==> config.mk <==
export PLATFORM = asap7
export DESIGN_NAME = universal_shift_register
export DESIGN_NICKNAME = d
export VERILOG_FILES = /design/src/rtl/usr_pkg.sv /design/src/rtl/usr_sequencer.sv /design/src/rtl/universal_shift_register.sv
export SDC_FILE = /design/constraint.sdc
export NUM_CORES = 1
export LEC_CHECK = 0
export ABC_AREA = 1
export BUFFER_PORTS_ARGS = -buffer_cell BUFx2_ASAP7_75t_R
export CAP_MARGIN = 20
export CORE_MARGIN = 0.75
export CORE_UTILIZATION = 60
export CORNER = TC
export CTS_BUF_LIST = BUFx8_ASAP7_75t_R
export DETAILED_ROUTE_END_ITERATION = 8
export MAX_ROUTING_LAYER = M5
export PLACE_DENSITY = 0.89
export SLEW_MARGIN = 20
export SYNTH_ARGS = -nofsm -noshare
export SYNTH_HDL_FRONTEND = slang
export SYNTH_SLANG_ARGS = --single-unit
==> constraint.sdc <==
# times in ps, capacitances in fF
create_clock -name clk -period 560 [get_ports clk]
set_clock_uncertainty 10 [all_clocks]
set_input_delay 0 -clock clk [delete_from_list [all_inputs] [get_ports clk]]
set_output_delay 0 -clock clk [all_outputs]
set_load 2 [all_outputs]
==> src/rtl/usr_pkg.sv <==
// Shared types and the combinational step function for the universal shift register.
package usr_pkg;

  // Widest register the step function handles; narrower words are zero-extended.
  localparam int unsigned USR_MAX_W = 64;

  typedef logic [USR_MAX_W-1:0] usr_word_t;

  typedef enum logic [2:0] {
    OP_HOLD  = 3'b000,
    OP_LOAD  = 3'b001,
    OP_SHR   = 3'b010,
    OP_SHL   = 3'b011,
    OP_ROR   = 3'b100,
    OP_ROL   = 3'b101,
    OP_ASR   = 3'b110,
    OP_CLEAR = 3'b111
  } usr_op_e;

  typedef enum logic {
    IDLE = 1'b0,
    RUN  = 1'b1
  } state_e;

  // Result of one step: next word, the bit that left it, and whether ser_out changes.
  typedef struct packed {
    usr_word_t q;
    logic      ser;
    logic      ser_upd;
  } usr_step_t;

  // Commands that move the word and therefore take a per-step amount.
  function automatic logic usr_is_shift(input usr_op_e op);
    return op inside {OP_SHR, OP_SHL, OP_ROR, OP_ROL, OP_ASR};
  endfunction

  // One step of the datapath on a width-bit word held in the low bits of q.
  // HOLD and LOAD return q untouched; the caller supplies the load data.
  function automatic usr_step_t usr_step(input usr_word_t   q,
                                         input int unsigned width,
                                         input usr_op_e     op,
                                         input logic        shr_in,
                                         input logic        shl_in);
    usr_step_t res;
    usr_word_t mask;
    usr_word_t top;
    logic      msb;
    logic      lsb;
    mask = (width >= USR_MAX_W) ? '1 : ((usr_word_t'(1) << width) - usr_word_t'(1));
    top  = mask ^ (mask >> 1);  // one-hot at the MSB position of the live word
    msb  = |(q & top);
    lsb  = q[0];
    res.q       = q;
    res.ser     = 1'b0;
    res.ser_upd = 1'b0;
    case (op)
      OP_SHR: begin
        res.q       = ((q >> 1) & ~top) | (shr_in ? top : '0);
        res.ser     = lsb;
        res.ser_upd = 1'b1;
      end
      OP_SHL: begin
        res.q       = ((q << 1) | usr_word_t'(shl_in)) & mask;
        res.ser     = msb;
        res.ser_upd = 1'b1;
      end
      OP_ROR: begin
        res.q       = ((q >> 1) & ~top) | (lsb ? top : '0);
        res.ser     = lsb;
        res.ser_upd = 1'b1;
      end
      OP_ROL: begin
        res.q       = ((q << 1) | usr_word_t'(msb)) & mask;
        res.ser     = msb;
        res.ser_upd = 1'b1;
      end
      OP_ASR: begin
        res.q       = ((q >> 1) & ~top) | (msb ? top : '0);
        res.ser     = lsb;
        res.ser_upd = 1'b1;
      end
      OP_CLEAR: begin
        res.q       = '0;
        res.ser     = 1'b0;
        res.ser_upd = 1'b1;
      end
      default: ;  // HOLD, LOAD
    endcase
    return res;
  endfunction

endpackage

==> src/rtl/usr_sequencer.sv <==
// Command sequencer: start/busy/done handshake, amount clamp and step counter.
module usr_sequencer
  import usr_pkg::*;
#(
  parameter int WIDTH = 8,
  parameter int CNT_W = $clog2(WIDTH + 1)
) (
  input  logic             clk,
  input  logic             reset,
  input  logic             start_i,
  input  usr_op_e          op_i,
  input  logic [CNT_W-1:0] amt_i,
  output logic             accept_o,
  output logic             step_en_o,
  output logic             busy_o,
  output logic             done_o
);

  localparam logic [CNT_W-1:0] W_CNT = CNT_W'(WIDTH);
  localparam logic [CNT_W-1:0] ONE   = CNT_W'(1);

  state_e           state_q, state_d;
  logic [CNT_W-1:0] cnt_q, cnt_d;
  logic [CNT_W-1:0] steps;
  logic             busy_q, busy_d;
  logic             done_q, done_d;

  assign accept_o  = start_i && (state_q == IDLE);
  assign step_en_o = (state_q == RUN);
  assign busy_o    = busy_q;
  assign done_o    = done_q;

  // Number of steps for the requested command: clamped amount, or one.
  always_comb begin
    // NOTE: every always_comb output gets a value on every path, so no latch is inferred.
    steps = ONE;
    if (usr_is_shift(op_i) && (amt_i != '0)) begin
      steps = (amt_i > W_CNT) ? W_CNT : amt_i;
    end
  end

  // Next-state logic: accept in IDLE, count down in RUN, pulse done on the last step.
  always_comb begin
    state_d = state_q;
    cnt_d   = cnt_q;
    done_d  = 1'b0;
    case (state_q)
      IDLE: begin
        if (start_i) begin
          state_d = RUN;
          cnt_d   = steps;
        end
      end
      RUN: begin
        cnt_d = cnt_q - ONE;
        if (cnt_q == ONE) begin
          state_d = IDLE;
          done_d  = 1'b1;
        end
      end
      default: state_d = IDLE;
    endcase
    busy_d = (state_d == RUN);
  end

  // FSM and counter registers with synchronous active-low reset.
  always_ff @(posedge clk) begin
    // NOTE: state registers use non-blocking assignments so every flop samples pre-edge values.
    if (!reset) begin
      state_q <= IDLE;
      cnt_q   <= '0;
      busy_q  <= 1'b0;
      done_q  <= 1'b0;
    end else begin
      state_q <= state_d;
      cnt_q   <= cnt_d;
      busy_q  <= busy_d;
      done_q  <= done_d;
    end
  end

endmodule

==> src/rtl/universal_shift_register.sv <==
// Universal shift register: WIDTH-bit word with load/clear/shift/rotate commands,
// one bit per clock, sequenced by a start/busy/done handshake.
module universal_shift_register
  import usr_pkg::*;
#(
  parameter int WIDTH = 8,
  parameter int CNT_W = $clog2(WIDTH + 1)
) (
  input  logic             clk,
  input  logic             reset,
  input  logic [WIDTH-1:0] d,
  input  logic [2:0]       op,
  input  logic [CNT_W-1:0] amt,
  input  logic             start,
  input  logic             shr_in,
  input  logic             shl_in,
  output logic [WIDTH-1:0] q,
  output logic             busy,
  output logic             done,
  output logic             ser_out
);

  usr_op_e          op_in;
  usr_op_e          op_q, op_d;
  logic [WIDTH-1:0] d_q, d_d;
  logic [WIDTH-1:0] q_q, q_d;
  logic             ser_q, ser_d;
  logic             accept;
  logic             step_en;
  usr_step_t        step_res;
  logic             unused_hi;

  assign op_in = usr_op_e'(op);

  usr_sequencer #(
    .WIDTH (WIDTH),
    .CNT_W (CNT_W)
  ) u_seq (
    .clk       (clk),
    .reset     (reset),
    .start_i   (start),
    .op_i      (op_in),
    .amt_i     (amt),
    .accept_o  (accept),
    .step_en_o (step_en),
    .busy_o    (busy),
    .done_o    (done)
  );

  assign step_res  = usr_step(usr_word_t'(q_q), WIDTH, op_q, shr_in, shl_in);
  // Bits above WIDTH are always zero; fold them so nothing is left dangling.
  assign unused_hi = ^(step_res.q >> WIDTH);

  // Capture the command on acceptance; a zero-amount shift becomes a single HOLD step.
  always_comb begin
    op_d = op_q;
    d_d  = d_q;
    if (accept) begin
      op_d = (usr_is_shift(op_in) && (amt == '0)) ? OP_HOLD : op_in;
      d_d  = d;
    end
  end

  // Datapath: apply one step of the captured command whenever the sequencer enables it.
  always_comb begin
    q_d   = q_q;
    ser_d = ser_q;
    if (step_en) begin
      q_d = (op_q == OP_LOAD) ? d_q : step_res.q[WIDTH-1:0];
      if (step_res.ser_upd) begin
        ser_d = step_res.ser;
      end
    end
  end

  // Word, serial-out and captured-command registers.
  always_ff @(posedge clk) begin
    if (!reset) begin
      q_q   <= '0;
      ser_q <= 1'b0;
      op_q  <= OP_HOLD;
      d_q   <= '0;
    end else begin
      q_q   <= q_d;
      ser_q <= ser_d;
      op_q  <= op_d;
      d_q   <= d_d;
    end
  end

  assign q       = q_q;
  assign ser_out = ser_q;

endmodule

======== Yosys cells after proc, flatten, opt, wreduce, memory -nomap -nowiden ========
Cells that the tools add are included.
operators by class
  add/sub/neg operators ................... 1
  $lt $le $gt $ge ......................... 1
  eq/ne operators ......................... 14
  multiplexer cells ....................... 14
  bitwise gates (word level) .............. 6
  reduce and logical (&&, ||, !) cells .... 10
operators by type and width
  kind                                                  count
  case mux 10 bit (6 select lines)                      1
  2-to-1 mux 8 bit                                      4
  OR 7 x 8 -> 8 bit                                     3
  equality test 3 bit (second input constant)           7
  OR 8 x 1 -> 8 bit                                     2
  equality test 3 x 2 -> 1 bit (second input constant)  4
  2-to-1 mux 4 bit                                      3
  case mux 4 bit (2 select lines)                       1
  nonzero test 7 bit                                    1
  AND reduction 2 bit                                   3
  nonzero test 5 bit                                    1
  equality test 4 x 1 -> 1 bit (second input constant)  1
  > comparator 4 bit (second input constant)            1
  zero test 4 bit                                       1
  nonzero test 4 bit                                    1
  subtractor 4 x 1 -> 4 bit (second input constant)     1
  equality test 3 x 1 -> 1 bit (second input constant)  1
  logical AND 1 bit                                     3
  2-to-1 mux 1 bit                                      3
  2-to-1 mux 3 bit                                      1
  != test 2 bit (second input constant)                 1
  case mux 1 bit (2 select lines)                       1
  NOT 1 bit                                             1
word-level totals
  flip-flop bits (word level) ............. 26
  input bits .............................. 20
  word-level logic and storage cells ...... 53

======== Depth between registers and ports, before layout ========
Gate-level depths: netlist (run 1).
  word-level depth ........................ 6
  depth in mapped cells ................... 7
  depth with buffers taken out ............ 6

======== By module ========
Synthesis (run 1) repeated with hierarchy kept, for this count alone.
unflattened totals
  cells, all modules ...................... 199
  area total of the unflattened synthesis .. 24.174 µm²
by module, submodules not included
  module                    times used  cells an instance  area an instance (µm²)  sequential area each (µm²)
  universal_shift_register  1           144                17.729                  5.832
  usr_sequencer             1           55                 6.444                   1.750

======== Worst setup path before layout (run 1) ========
OpenSTA, ideal clock, no wires.
  path kind ............................... reg-to-reg
  start point ............................. reg op_q[2]
  end point ............................... reg q_q[2], in the netlist q[2]
  setup time .............................. 21.0 ps
  arrival time ............................ 184.4 ps
  setup slack ............................. 344.6 ps
  cell stages (with the launch flop) ...... 7
  buffers on the path ..................... 2
  period minus slack after synthesis ...... 215.4 ps
  cells stage by stage .................... DFFHQNx1 > BUFx6f > NAND2x2 > OAI21x1 > BUFx6f > AO21x1 > AOI21x1
on the way
  longest elaborated chain between the ends .. 3
  elaborated cells between the ends (all ways) .. 11
RTL lines
  what                                                                    line                            source
  from (decl)                                                             universal_shift_register.sv:24  usr_op_e op_q, op_d;
  from (signal assigned)                                                  universal_shift_register.sv:86  op_q <= op_d;
  equality test 3 bit (tied with other cells)                             usr_pkg.sv:56                   case (op)
  case mux 10 bit (6 select lines) or nonzero test 7 bit (tied branches)  --
  2-to-1 mux 8 bit or AND reduction 2 bit (tied branches)                 --
  to (signal assigned)                                                    universal_shift_register.sv:84  q_q <= q_d;
  to (decl)                                                               universal_shift_register.sv:26  logic [WIDTH-1:0] q_q, q_d;
Several ways; a longest one is shown, not always the timed one.
A chain may end at the register's enable or synchronous reset.

======== Final worst setup path (run 1) ========
  start point ............................. reg u_seq.state_q, in the netlist u_seq.step_en_o
  end point ............................... reg d_q[7]
on the way
  longest elaborated chain between the ends .. 2
RTL lines
  what                    line                            source
  from (decl)             usr_sequencer.sv:22             state_e state_q, state_d;
  from (signal assigned)  usr_sequencer.sv:75             state_q <= state_d;
  NOT 1 bit               usr_sequencer.sv:28             assign accept_o = start_i && (state_q == IDLE);
  logical AND 1 bit       usr_sequencer.sv:28
  to (signal assigned)    universal_shift_register.sv:82  d_q <= '0;
  to (signal assigned)    universal_shift_register.sv:87  d_q <= d_d;
  to (decl)               universal_shift_register.sv:25  logic [WIDTH-1:0] d_q, d_d;
Every way passes these cells.

==> flow_summary_export.csv, run 1 <==
group,metric,value,unit
sta,maxSlewHeadroom,61.4,%
power_and_ir_drop,p_clk_share,25.1,%
worst_setup_path,path_max_fanout,16,
cts,clock-root-buffer,"BUFx8",
run,maxCapViolations,0,
sta,tns,0,ps
cts,clock-sinks,26,
power_and_ir_drop,peakVddDrop,1890,µV
global_route,grt_max_degree,17,
worst_setup_path,worst_ep_arrival_time,283,ps
place,globalplace.congestion,0.548,
floorplanning,core,38.9,µm²
place,dpl.cell_count,262,
yosys,yosys.area.top_type,"DFFHQNx1",
final_layout,multi_input_area,14.0,µm²
route,drc,0,
sta,period_share,46.0,%
floorplanning,die_x,7.82,µm
floorplanning,start_util,61.7,%
global_route,grt_pass1_wl,718,µm
floorplanning,ios,31,
power_and_ir_drop,switching_share,32.2,%
status,outcome,"finished, final reports clean",
power_and_ir_drop,p_comb_share,29.6,%
worst_setup_path,start_kind,"flip-flop",
power_and_ir_drop,p_seq_share,45.2,%
worst_setup_path,worst_r2r_path_depth,4,
yosys,synth_cell_types,26,
worst_setup_path,r2r_setup_slack,302,ps
final_layout,fin_cells,305,
final_layout,syn2layout_area_growth,24.3,%
power_and_ir_drop,total_power,149,µW
yosys,synth_area,24.0,µm²
cts,cts_buffers,3,
route,wl_per_cell,1.37,µm
cts,clkTransAtPathRegs,19,ps
worst_setup_path,r2r-start,"u_seq.step_en_o",
cts,cts.htree.levels,1,
global_route,gr-total-overflow,0,
final_layout,n_fill_cell,190,
power_and_ir_drop,pwr_density_cell,4990,mW/mm²
yosys,syn_area_per_cell,0.122,µm²
yosys,yosysWarnings,1,
cts,cts_tree,"done",
sta,rsz0062_at_grt,"false",
worst_setup_path,crit_start,"u_seq.step_en_o",
route,route.m4.wl,23,µm
sta,report.final.setup_viol,0,
sta,worst_pin_slew,124,ps
worst_setup_path,reg2reg_to,"d_q[7]",
sta,clock.fmax,3.88,GHz
floorplanning,die_h,7.82,µm
yosys,synth-seq-cells,26,
cts,cts_max_path_buffers,2,
power_and_ir_drop,p_sw,47.9,µW
power_and_ir_drop,p_int,101,µW
floorplanning,dieArea,61.2,µm²
yosys,synth_top_area_share,31.6,%
route,wl_m3,218,µm
global_route,grt_usage,12.2,%
route,viasPerCell,5.85,
place,dp_hpwl,295,µm
place,io_buffers,30,
worst_setup_path,end_kind,"flip-flop",
hold_path,min_path_type,"primary input to flip-flop",
floorplanning,fp-row-count,23,
final_layout,fin_nets,280,
power_and_ir_drop,cellLeakagePower,0.0233,µW
global_route,grt_pass1_vias,1750,
worst_setup_path,endpoint,"d_q[7]",
route,drt_iter0_drc,27,
yosys,yosysSeqAreaShare,31.6,%
final_layout,num_antenna_cells,0,
route,vias,1784,
worst_setup_path,critPathKind,"flip-flop to flip-flop",
sta,hold_violations,0,
cts,clk_latency,47,ps
yosys,postSynthCellCount,196,
yosys,synth_fp_nets,216,
route,finalWirelength,419,µm
yosys,yosys-top-cells-area,"DFFHQNx1 (32%), AOI21x1 (11%), NAND2x1 (9.1%), NOR2x1 (5.8%), OAI21x1 (5.8%)",
route,antenna_left,0,
final_layout,drive_gt1_share,39.4,%
hold_path,worst_hold_startpoint,"amt[3]",
sta,post-route-min-period,258,ps
cts,cts_setup_buffers,0,
route,first_pass_iters,2,
route,wl_m2,161,µm
sta,finalMaxSlewViolations,0,
worst_setup_path,cp_data_required_time,586,ps
final_layout,regArea,7.58,µm²
[cell families (layout without fill, tap and decap cells)]
kind of cell	Yosys count	in the layout	synth area share, %
compound gates	68	68	32.8
simple gates	61	61	24.0
buf+inv	39	102	10.2
flops	26	26	31.6
xor+xnor	2	2	1.34
[placed cells by master (no fill, tap or decap)]
cell / Yosys / layout
BUFx2: 2 / 69
INVx1: 27 / 27
DFFHQNx1: 26 / 26
NAND2x1: 25 / 25
AOI21x1: 22 / 22
NOR2x1: 16 / 16
AO21x1: 13 / 13
OAI21x1: 12 / 12
AND2x2: 8 / 8
OA21x2: 8 / 8
AOI211x1: 7 / 7
OA211x2: 5 / 5
NAND2x2: 3 / 3
NOR3x1: 3 / 3
BUFx8: 0 / 3
INVx3: 1 / 2
OR3x1: 2 / 2
OR2x2: 1 / 1
INVx2: 1 / 1
XNOR2x2: 1 / 1
XOR2x2: 1 / 1
AND4x1: 1 / 1
OR4x1: 1 / 1
AND3x1: 1 / 1
OAI22x1: 1 / 1
[Yosys cell counts]
| library cell | instances |
|---|---|
| AND3x1 | 1 |
| DFFHQNx1 | 26 |
| NOR3x1 | 3 |
| XNOR2x2 | 1 |
| OA21x2 | 8 |
| AO21x1 | 13 |
| OAI22x1 | 1 |
| NOR2x1 | 16 |
| AOI211x1 | 7 |
| NAND2x1 | 25 |
| INVx1 | 27 |
| AOI21x1 | 22 |
| OR2x2 | 1 |
| AND4x1 | 1 |
| XOR2x2 | 1 |
| BUFx2 | 2 |
| OA211x2 | 5 |
| BUFx6f | 5 |
| AND2x2 | 8 |
| NAND2x2 | 3 |
| INVx2 | 1 |
| OAI21x1 | 12 |
| OR4x1 | 1 |
| OR3x1 | 2 |
| BUFx3 | 3 |
| INVx3 | 1 |
[through the flow]
| stage | cell area (µm²) | setup slack [ps] | util (%) | hold slack [ps] |
|---|---|---|---|---|
| floorplan | 24.0 | 345 | - | -7.65 |
| global placement | 26.4 | 298 | 67.8 | 13.7 |
| detailed placement | 26.4 | 296 | 67.8 | 14.2 |
| CTS | 29.8 | 300 | 76.6 | 0.280 |
| global route | 29.8 | 289 | 76.6 | 3.44 |
| finish | 29.8 | 302 | 76.6 | 1.74 |
[worst max-delay path, cell delays in order (launching register included)]
cell      delay, ps
DFFHQNx1         83
AND2x2           57
INVx2            44
OA21x2           33
BUFx2            17
[what timing repair did]
action | CTS | global route
hold buffers | 39 | 0
endpoints found under the setup margin | 0 | 0
gates resized for setup | 0 | 0
hold endpoints to repair | 17 | 0
[sequential cells by signal, summed over array words and instances (netlist names)]
signal	flops
q	8
op_q	3
u_seq.step_en_o	1
u_seq.done_o	1
d_q	8
u_seq.cnt_q	4
ser_out	1
[per-layer routing]
layer	GRT usage (%)	share of wire (%)	up-vias
M1	-	-	765
M2	19.6	38	938
M3	20.2	52	64
M4	2.17	5.5	17
M5	3.10	3.8	0
M6	-	0	0
M7	-	0	-
[worst min-delay path by stage]
stage          slack, ps             end  depth (start not counted)
6_report               2  u_seq.cnt_q[0]                          5
4_1_cts              0.3  u_seq.cnt_q[1]                          5
3_5_place_dp          14         op_q[0]                          3
3_3_place_gp          14         op_q[0]                          3
2_1_floorplan         -8         op_q[2]                          2
5_1_grt                3  u_seq.cnt_q[1]                          5
[area by class of cell]
type,instances,share of cell area [%]
flip-flops and latches,26,25.4
inverters,29,4.40
clock buffers,3,1.76
repair buffers,69,16.9
clock inverters,1,0.244
multi-input cells,131,46.8
well taps,46,4.50
[power groups by stage]
stage	clock network (µW)	logic, µW	registers [µW]
2_1_floorplan	0	36.3	67.0
3_3_place_gp	0	38.5	69.3
3_5_place_dp	0	38.8	69.4
4_1_cts	37.4	43.9	67.4
5_1_grt	39.1	46.4	67.7
6_report	37.4	44.1	67.3
No activity file was read; power rests on OpenSTA's default activity.
==> inputs of run 2 (changes only) <==
--- a/config.mk
+++ b/config.mk
@@ -5,16 +5,16 @@
 export SDC_FILE = /design/constraint.sdc
 export NUM_CORES = 1
 export LEC_CHECK = 0
-export ABC_AREA = 1
+export ABC_AREA = 0
 export BUFFER_PORTS_ARGS = -buffer_cell BUFx2_ASAP7_75t_R
 export CAP_MARGIN = 20
 export CORE_MARGIN = 0.75
-export CORE_UTILIZATION = 60
+export CORE_UTILIZATION = 52
 export CORNER = TC
 export CTS_BUF_LIST = BUFx8_ASAP7_75t_R
 export DETAILED_ROUTE_END_ITERATION = 8
 export MAX_ROUTING_LAYER = M5
-export PLACE_DENSITY = 0.89
+export PLACE_DENSITY = 0.84
 export SLEW_MARGIN = 20
 export SYNTH_ARGS = -nofsm -noshare
 export SYNTH_HDL_FRONTEND = slang
==> constraint.sdc (replaced) <==
# times in ps, capacitances in fF
create_clock -name clk -period 218 [get_ports clk]
set_clock_uncertainty 10 [all_clocks]
set_input_delay 0 -clock clk [delete_from_list [all_inputs] [get_ports clk]]
set_output_delay 0 -clock clk [all_outputs]
set_load 2 [all_outputs]
==> run 2 against run 1 <==
Compared with the run above:
- the flow now finishes with violations (negative setup slack)
- combinational power is 140% higher
- first-iteration DRC count rose by 120%
- die area shrank 0.15%
- hold slack worse by 0.31 ps
- utilization shrank 4.4 points
- global-route usage is 0.25 points higher
- clock power grew to 2.6 times the previous value
- via count is 0.95% lower
- sequential power rose by 150%
- critical path type unchanged
- highest routed layer unchanged
==> flow_summary_export.csv, run 2 <==
group,metric,value,unit
sta,report.final.setup_viol,1,
route,wl_per_cell,1.55,µm
floorplanning,die_x,7.82,µm
route,viasPerCell,6.22,
sta,maxSlewHeadroom,75.1,%
yosys,synth_cell_types,33,
route,drc,0,
floorplanning,dieArea,61.1,µm²
cts,clkTransAtPathRegs,18,ps
place,globalplace.congestion,0.542,
sta,clock.fmax,4.59,GHz
cts,cts_buffers,3,
floorplanning,fp-row-count,23,
worst_setup_path,worst_ep_arrival_time,242,ps
yosys,postSynthCellCount,163,
sta,worst_pin_slew,79.6,ps
hold_path,min_path_cells,4,
worst_setup_path,r2r_setup_slack,-0.05,ps
place,dp_hpwl,318,µm
worst_setup_path,critPathKind,"flip-flop to flip-flop",
final_layout,num_antenna_cells,0,
floorplanning,ios,31,
worst_setup_path,end_kind,"flip-flop",
global_route,grt_usage,12.4,%
floorplanning,start_util,53.3,%
yosys,yosysWarnings,1,
worst_setup_path,reg2reg_to,"q[7]",
cts,cts_max_path_buffers,2,
global_route,gr-total-overflow,0,
cts,clock-sinks,26,
sta,post-route-min-period,218,ps
yosys,synth-seq-cells,26,
worst_setup_path,start_kind,"flip-flop",
route,wl_m3,223,µm
yosys,yosysSeqAreaShare,36.5,%
final_layout,drive_gt1_share,52.9,%
yosys,yosys_most_used_dff,"DFFHQNx1",
floorplanning,die_h,7.82,µm
final_layout,fin_nets,259,
run,maxCapViolations,0,
sta,period_share,100,%
final_layout,mostFrequentLayoutCell,"BUFx2",
cts,cts.htree.levels,1,
place,io_buffers,30,
worst_setup_path,worst_r2r_path_depth,4,
hold_path,min_path_type,"primary input to flip-flop",
yosys,synth_most_common_cell,"DFFHQNx1",
global_route,grt_pass1_vias,1735,
cts,clk_latency,47,ps
global_route,grt_pass1_wl,731,µm
status,outcome,"complete, but fails checks",
yosys,synth-async-reset-ratio,0,%
floorplanning,core,38.9,µm²
cts,clock-root-buffer,"BUFx8",
worst_setup_path,r2r-start,"op_q[1]",
sta,finalHoldWorstSlack,1.42,ps
route,route.m4.wl,33,µm
sta,rsz0062_at_grt,"true",
hold_path,worst_hold_startpoint,"op[1]",
worst_setup_path,cp_data_required_time,242,ps
route,antenna_left,0,
yosys,synth_top_area_share,36.5,%
cts,cts_tree,"done",
sta,timing.final.ws_setup,-0.0456,ps
sta,finalMaxSlewViolations,0,
yosys,synth_fp_nets,183,
route,vias,1767,
route,finalWirelength,439,µm
yosys,yosys-top-cells-area,"DFFHQNx1 (37%), OA21x2 (7.9%), OA211x2 (6.2%), AO21x1 (4.6%), NAND2x1 (4.6%)",
final_layout,final_area,28.1,µm²
final_layout,layout_common_cells,"BUFx2 (64), DFFHQNx1 (26), INVx1 (19)",
route,first_pass_iters,3,
sta,hold_violations,0,
worst_setup_path,path_max_fanout,4,
yosys,syn_area_per_cell,0.127,µm²
yosys,synth_area,20.7,µm²
final_layout,postLayoutCoreUtil,72.3,%
place,placed_area,24.8,µm²
global_route,grt_max_degree,20,
yosys,yosys.area.top_type,"DFFHQNx1",
route,wl_m2,167,µm
hold_path,hold-path-endpoint,"op_q[1]",
final_layout,syn2layout_area_growth,35.5,%
power_and_ir_drop,peakVddDrop,5050,µV
yosys,synth_common_cells,"DFFHQNx1 (26), INVx1 (20), OA21x2 (16)",
power_and_ir_drop,pwr_density_cell,13200,mW/mm²
route,drt_iter0_drc,59,
power_and_ir_drop,cellLeakagePower,0.0253,µW
status,violations,"negative setup slack",
run 2: report_power, final:
| part | switching, µW | internal (µW) | leakage [µW] |
|---|---|---|---|
| Combinational | 47.1 | 58.2 | 0.0187 |
| Clock | 47.0 | 49.1 | 0.000793 |
| Sequential | 11.2 | 157 | 0.00583 |
| Total | 105 | 265 | 0.0253 |
run 2: logic make-up (layout without fill, tap and decap cells):
family	count (synthesis)	after routing	synth area share, %
xor gates and xnor gates	3	3	2.39
DFF	26	26	36.5
and+or+nand+nor	46	46	20.9
buffers and inverters	30	105	8.50
AOI/OAI and AO/OA	58	58	31.6
run 2: critical path, stage by stage (launching register included):
cell      delay [ps]
DFFHQNx1          69
BUFx3             31
OR4x2             43
OA211x2           37
AOI221x1          15
run 2: routing by layer:
layer	GRT usage [%]	up-vias	part of all wire, %
M7	-	-	0
M6	-	0	0
M5	3.62	0	3.6
M4	1.40	16	7.5
M3	20.7	100	51
M2	20.4	931	38
M1	-	720	-
run 2: worst max path at each step:
stage / start / endpoint / slack [ps] / cells after the start
after detailed placement: op_q[1] / q[7] / -0.2 / 4
after global placement: op_q[1] / q[7] / 3 / 4
after floorplan: op_q[1] / q[7] / -6 / 5
after CTS: op_q[2] / q[7] / 0.8 / 4
final: op_q[1] / q[7] / -0.05 / 4
after global routing: op_q[1] / q[7] / -5 / 4
run 2: timing repair:
item                       CTS  global route
setup endpoints to repair    0             9
setup buffers                0             2
hold buffers                34             0
resized for setup            0             2
hold endpoints to repair    17             0
run 2: layout make-up:
cell class | instances | area (µm²)
fillers | 187 | 10.8
multi-input cells | 107 | 11.5
inverters | 21 | 0.948
clock buffers | 3 | 0.525
flip-flops and latches | 26 | 7.58
clock inverters | 1 | 0.0729
well taps | 46 | 1.34
repair buffers | 80 | 6.18
run 2: per-stage QoR:
stage	setup TNS, ps	setup WS (ps)	std cells	power [µW]
3_3_place_gp	0	3.39	244	263
6_report	-0.0456	-0.0456	284	370
4_1_cts	0	0.813	282	367
3_5_place_dp	-0.229	-0.229	244	265
5_1_grt	-4.98	-4.98	284	379
2_1_floorplan	-41.0	-5.95	163	241
==> inputs of run 3 (changes only) <==
--- a/config.mk
+++ b/config.mk
@@ -14,7 +14,7 @@
 export CTS_BUF_LIST = BUFx8_ASAP7_75t_R
 export DETAILED_ROUTE_END_ITERATION = 8
 export MAX_ROUTING_LAYER = M5
-export PLACE_DENSITY = 0.84
+export PLACE_DENSITY = 0.8
 export SLEW_MARGIN = 20
 export SYNTH_ARGS = -nofsm -noshare
 export SYNTH_HDL_FRONTEND = slang
==> run 3 against run 2 <==
Compared with the run above:
- the flow now finishes without violations
- sequential share of layout area fell by 0.44 points
- final cell count up 1.4%
- worst setup slack improved by 2.6 ps
- maximum frequency grew 1.2%
- sequential power is essentially flat
- via count is 0.79% lower
- final area is 1.7% higher
- power grew 0.88%
- clock power hardly changed
- utilization is 1.2 points higher
- sequential cell count is the same
- count of clock-buffer cells in the layout unchanged
- critical path type unchanged
==> flow_summary_export.csv, run 3 (synthesized netlist as in run 2, its figures left out) <==
group,metric,value,unit
status,outcome,"finished, final reports clean",
worst_setup_path,path_max_fanout,5,
power_and_ir_drop,switching_share,28.3,%
run,maxCapViolations,0,
route,finalWirelength,424,µm
power_and_ir_drop,p_int,267,µW
floorplanning,die_h,7.82,µm
floorplanning,core,38.9,µm²
floorplanning,die_x,7.82,µm
worst_setup_path,end_kind,"flip-flop",
global_route,grt_max_degree,20,
final_layout,drive_gt1_share,53.7,%
sta,hold_violations,0,
route,antenna_left,0,
worst_setup_path,cp_data_required_time,240,ps
cts,cts_tree,"done",
sta,clock.fmax,4.64,GHz
place,placed_area,24.7,µm²
final_layout,layout_common_cells,"BUFx2 (68), DFFHQNx1 (26), INVx1 (19)",
hold_path,min_path_type,"primary input to flip-flop",
final_layout,mostFrequentLayoutCell,"BUFx2",
worst_setup_path,start_kind,"flip-flop",
sta,rsz0062_at_grt,"true",
power_and_ir_drop,cellLeakagePower,0.0260,µW
place,dp_hpwl,285,µm
sta,maxSlewHeadroom,82.1,%
sta,period_share,98.8,%
sta,finalMaxSlewViolations,0,
cts,clk_latency,47,ps
cts,clock-sinks,26,
sta,report.final.setup_viol,0,
worst_setup_path,worst_ep_arrival_time,237,ps
power_and_ir_drop,p_clk_share,25.8,%
route,viasPerCell,6.09,
cts,clock-root-buffer,"BUFx8",
place,io_buffers,30,
power_and_ir_drop,peakVddDrop,5150,µV
cts,clkTransAtPathRegs,20,ps
final_layout,syn2layout_area_growth,37.7,%
place,globalplace.congestion,0.540,
global_route,gr-total-overflow,0,
global_route,grt_pass1_wl,681,µm
route,drt_iter0_drc,48,
cts,cts.htree.levels,1,
floorplanning,ios,31,
worst_setup_path,critPathKind,"flip-flop to flip-flop",
route,vias,1753,
global_route,grt_pass1_vias,1680,
final_layout,n_fill_cell,186,
route,drc,0,
sta,worst_pin_slew,57.4,ps
final_layout,fin_nets,263,
final_layout,num_antenna_cells,0,
sta,post-route-min-period,215,ps
power_and_ir_drop,p_comb_share,29.2,%
power_and_ir_drop,p_seq_share,45.0,%
power_and_ir_drop,pwr_density_cell,13100,mW/mm²
global_route,grt_usage,11.4,%
floorplanning,dieArea,61.1,µm²
final_layout,final_area,28.6,µm²
sta,tns,0,ps
cts,cts_max_path_buffers,2,
power_and_ir_drop,p_sw,106,µW
route,wl_per_cell,1.47,µm
floorplanning,start_util,53.3,%
floorplanning,fp-row-count,23,
route,first_pass_iters,4,
cts,cts_buffers,3,
## run 3: worst max-delay path, stage by stage, from the launching register on
cell and delay, ps:
DFFHQNx1 73, INVx1 24, OR4x1 40, OA211x2 37, AOI221x1 15
## run 3: per-stage QoR
step	utilization, %	power, µW	hold slack [ps]	std cells	worst slack, ps
after floorplan	-	241	-1.80	163	-5.95
after global placement	63.4	262	18.8	242	1.81
after detailed placement	63.4	264	19.7	242	-1.59
after CTS	72.1	368	0.431	284	0.553
after global routing	73.5	382	1.79	288	-2.58
final	73.5	373	0.742	288	2.59
## run 3: area by class of cell
cell class | instances | area, µm² | share of cell area (%)
multi-input combinational | 107 | 11.5 | 40.1
sequential | 26 | 7.58 | 26.5
timing repair buffer | 84 | 6.65 | 23.3
tap | 46 | 1.34 | 4.69
inverter | 21 | 0.948 | 3.32
clock buffer | 3 | 0.525 | 1.84
clock inverter | 1 | 0.0729 | 0.255
## run 3: final timing paths
kind	slack, ps	to	cells after the start	startpoint
max	3	q[7]	4	op_q[1]
min	0.7	op_q[1]	4	op[1]
max reg2reg	3	q[7]	4	op_q[1]
min reg2reg	60	q[7]	1	q[7]
## run 3: power groups by stage
stage          logic (µW)  registers (µW)  clock network (µW)
6_report              109             168                96.2
5_1_grt               114             168                 100
4_1_cts               104             168                96.0
3_5_place_dp         90.9             173                   0
3_3_place_gp         89.4             173                   0
2_1_floorplan        67.7             173                   0
## run 3: repair_timing
item | in CTS | in global routing
endpoints found under the setup margin | 0 | 14
endpoints found under the hold margin | 16 | 0
resized for setup | 0 | 2
hold buffers | 38 | 0
setup buffers | 0 | 4
## run 3: per-layer routing
metal	global-route usage, %	part of all wire [%]	wire length (µm)
M5	2.81	3.1	13
M2	20.1	41	172
M7	-	0	0
M3	17.4	49	206
M6	-	0	0
M4	2.38	7.5	32
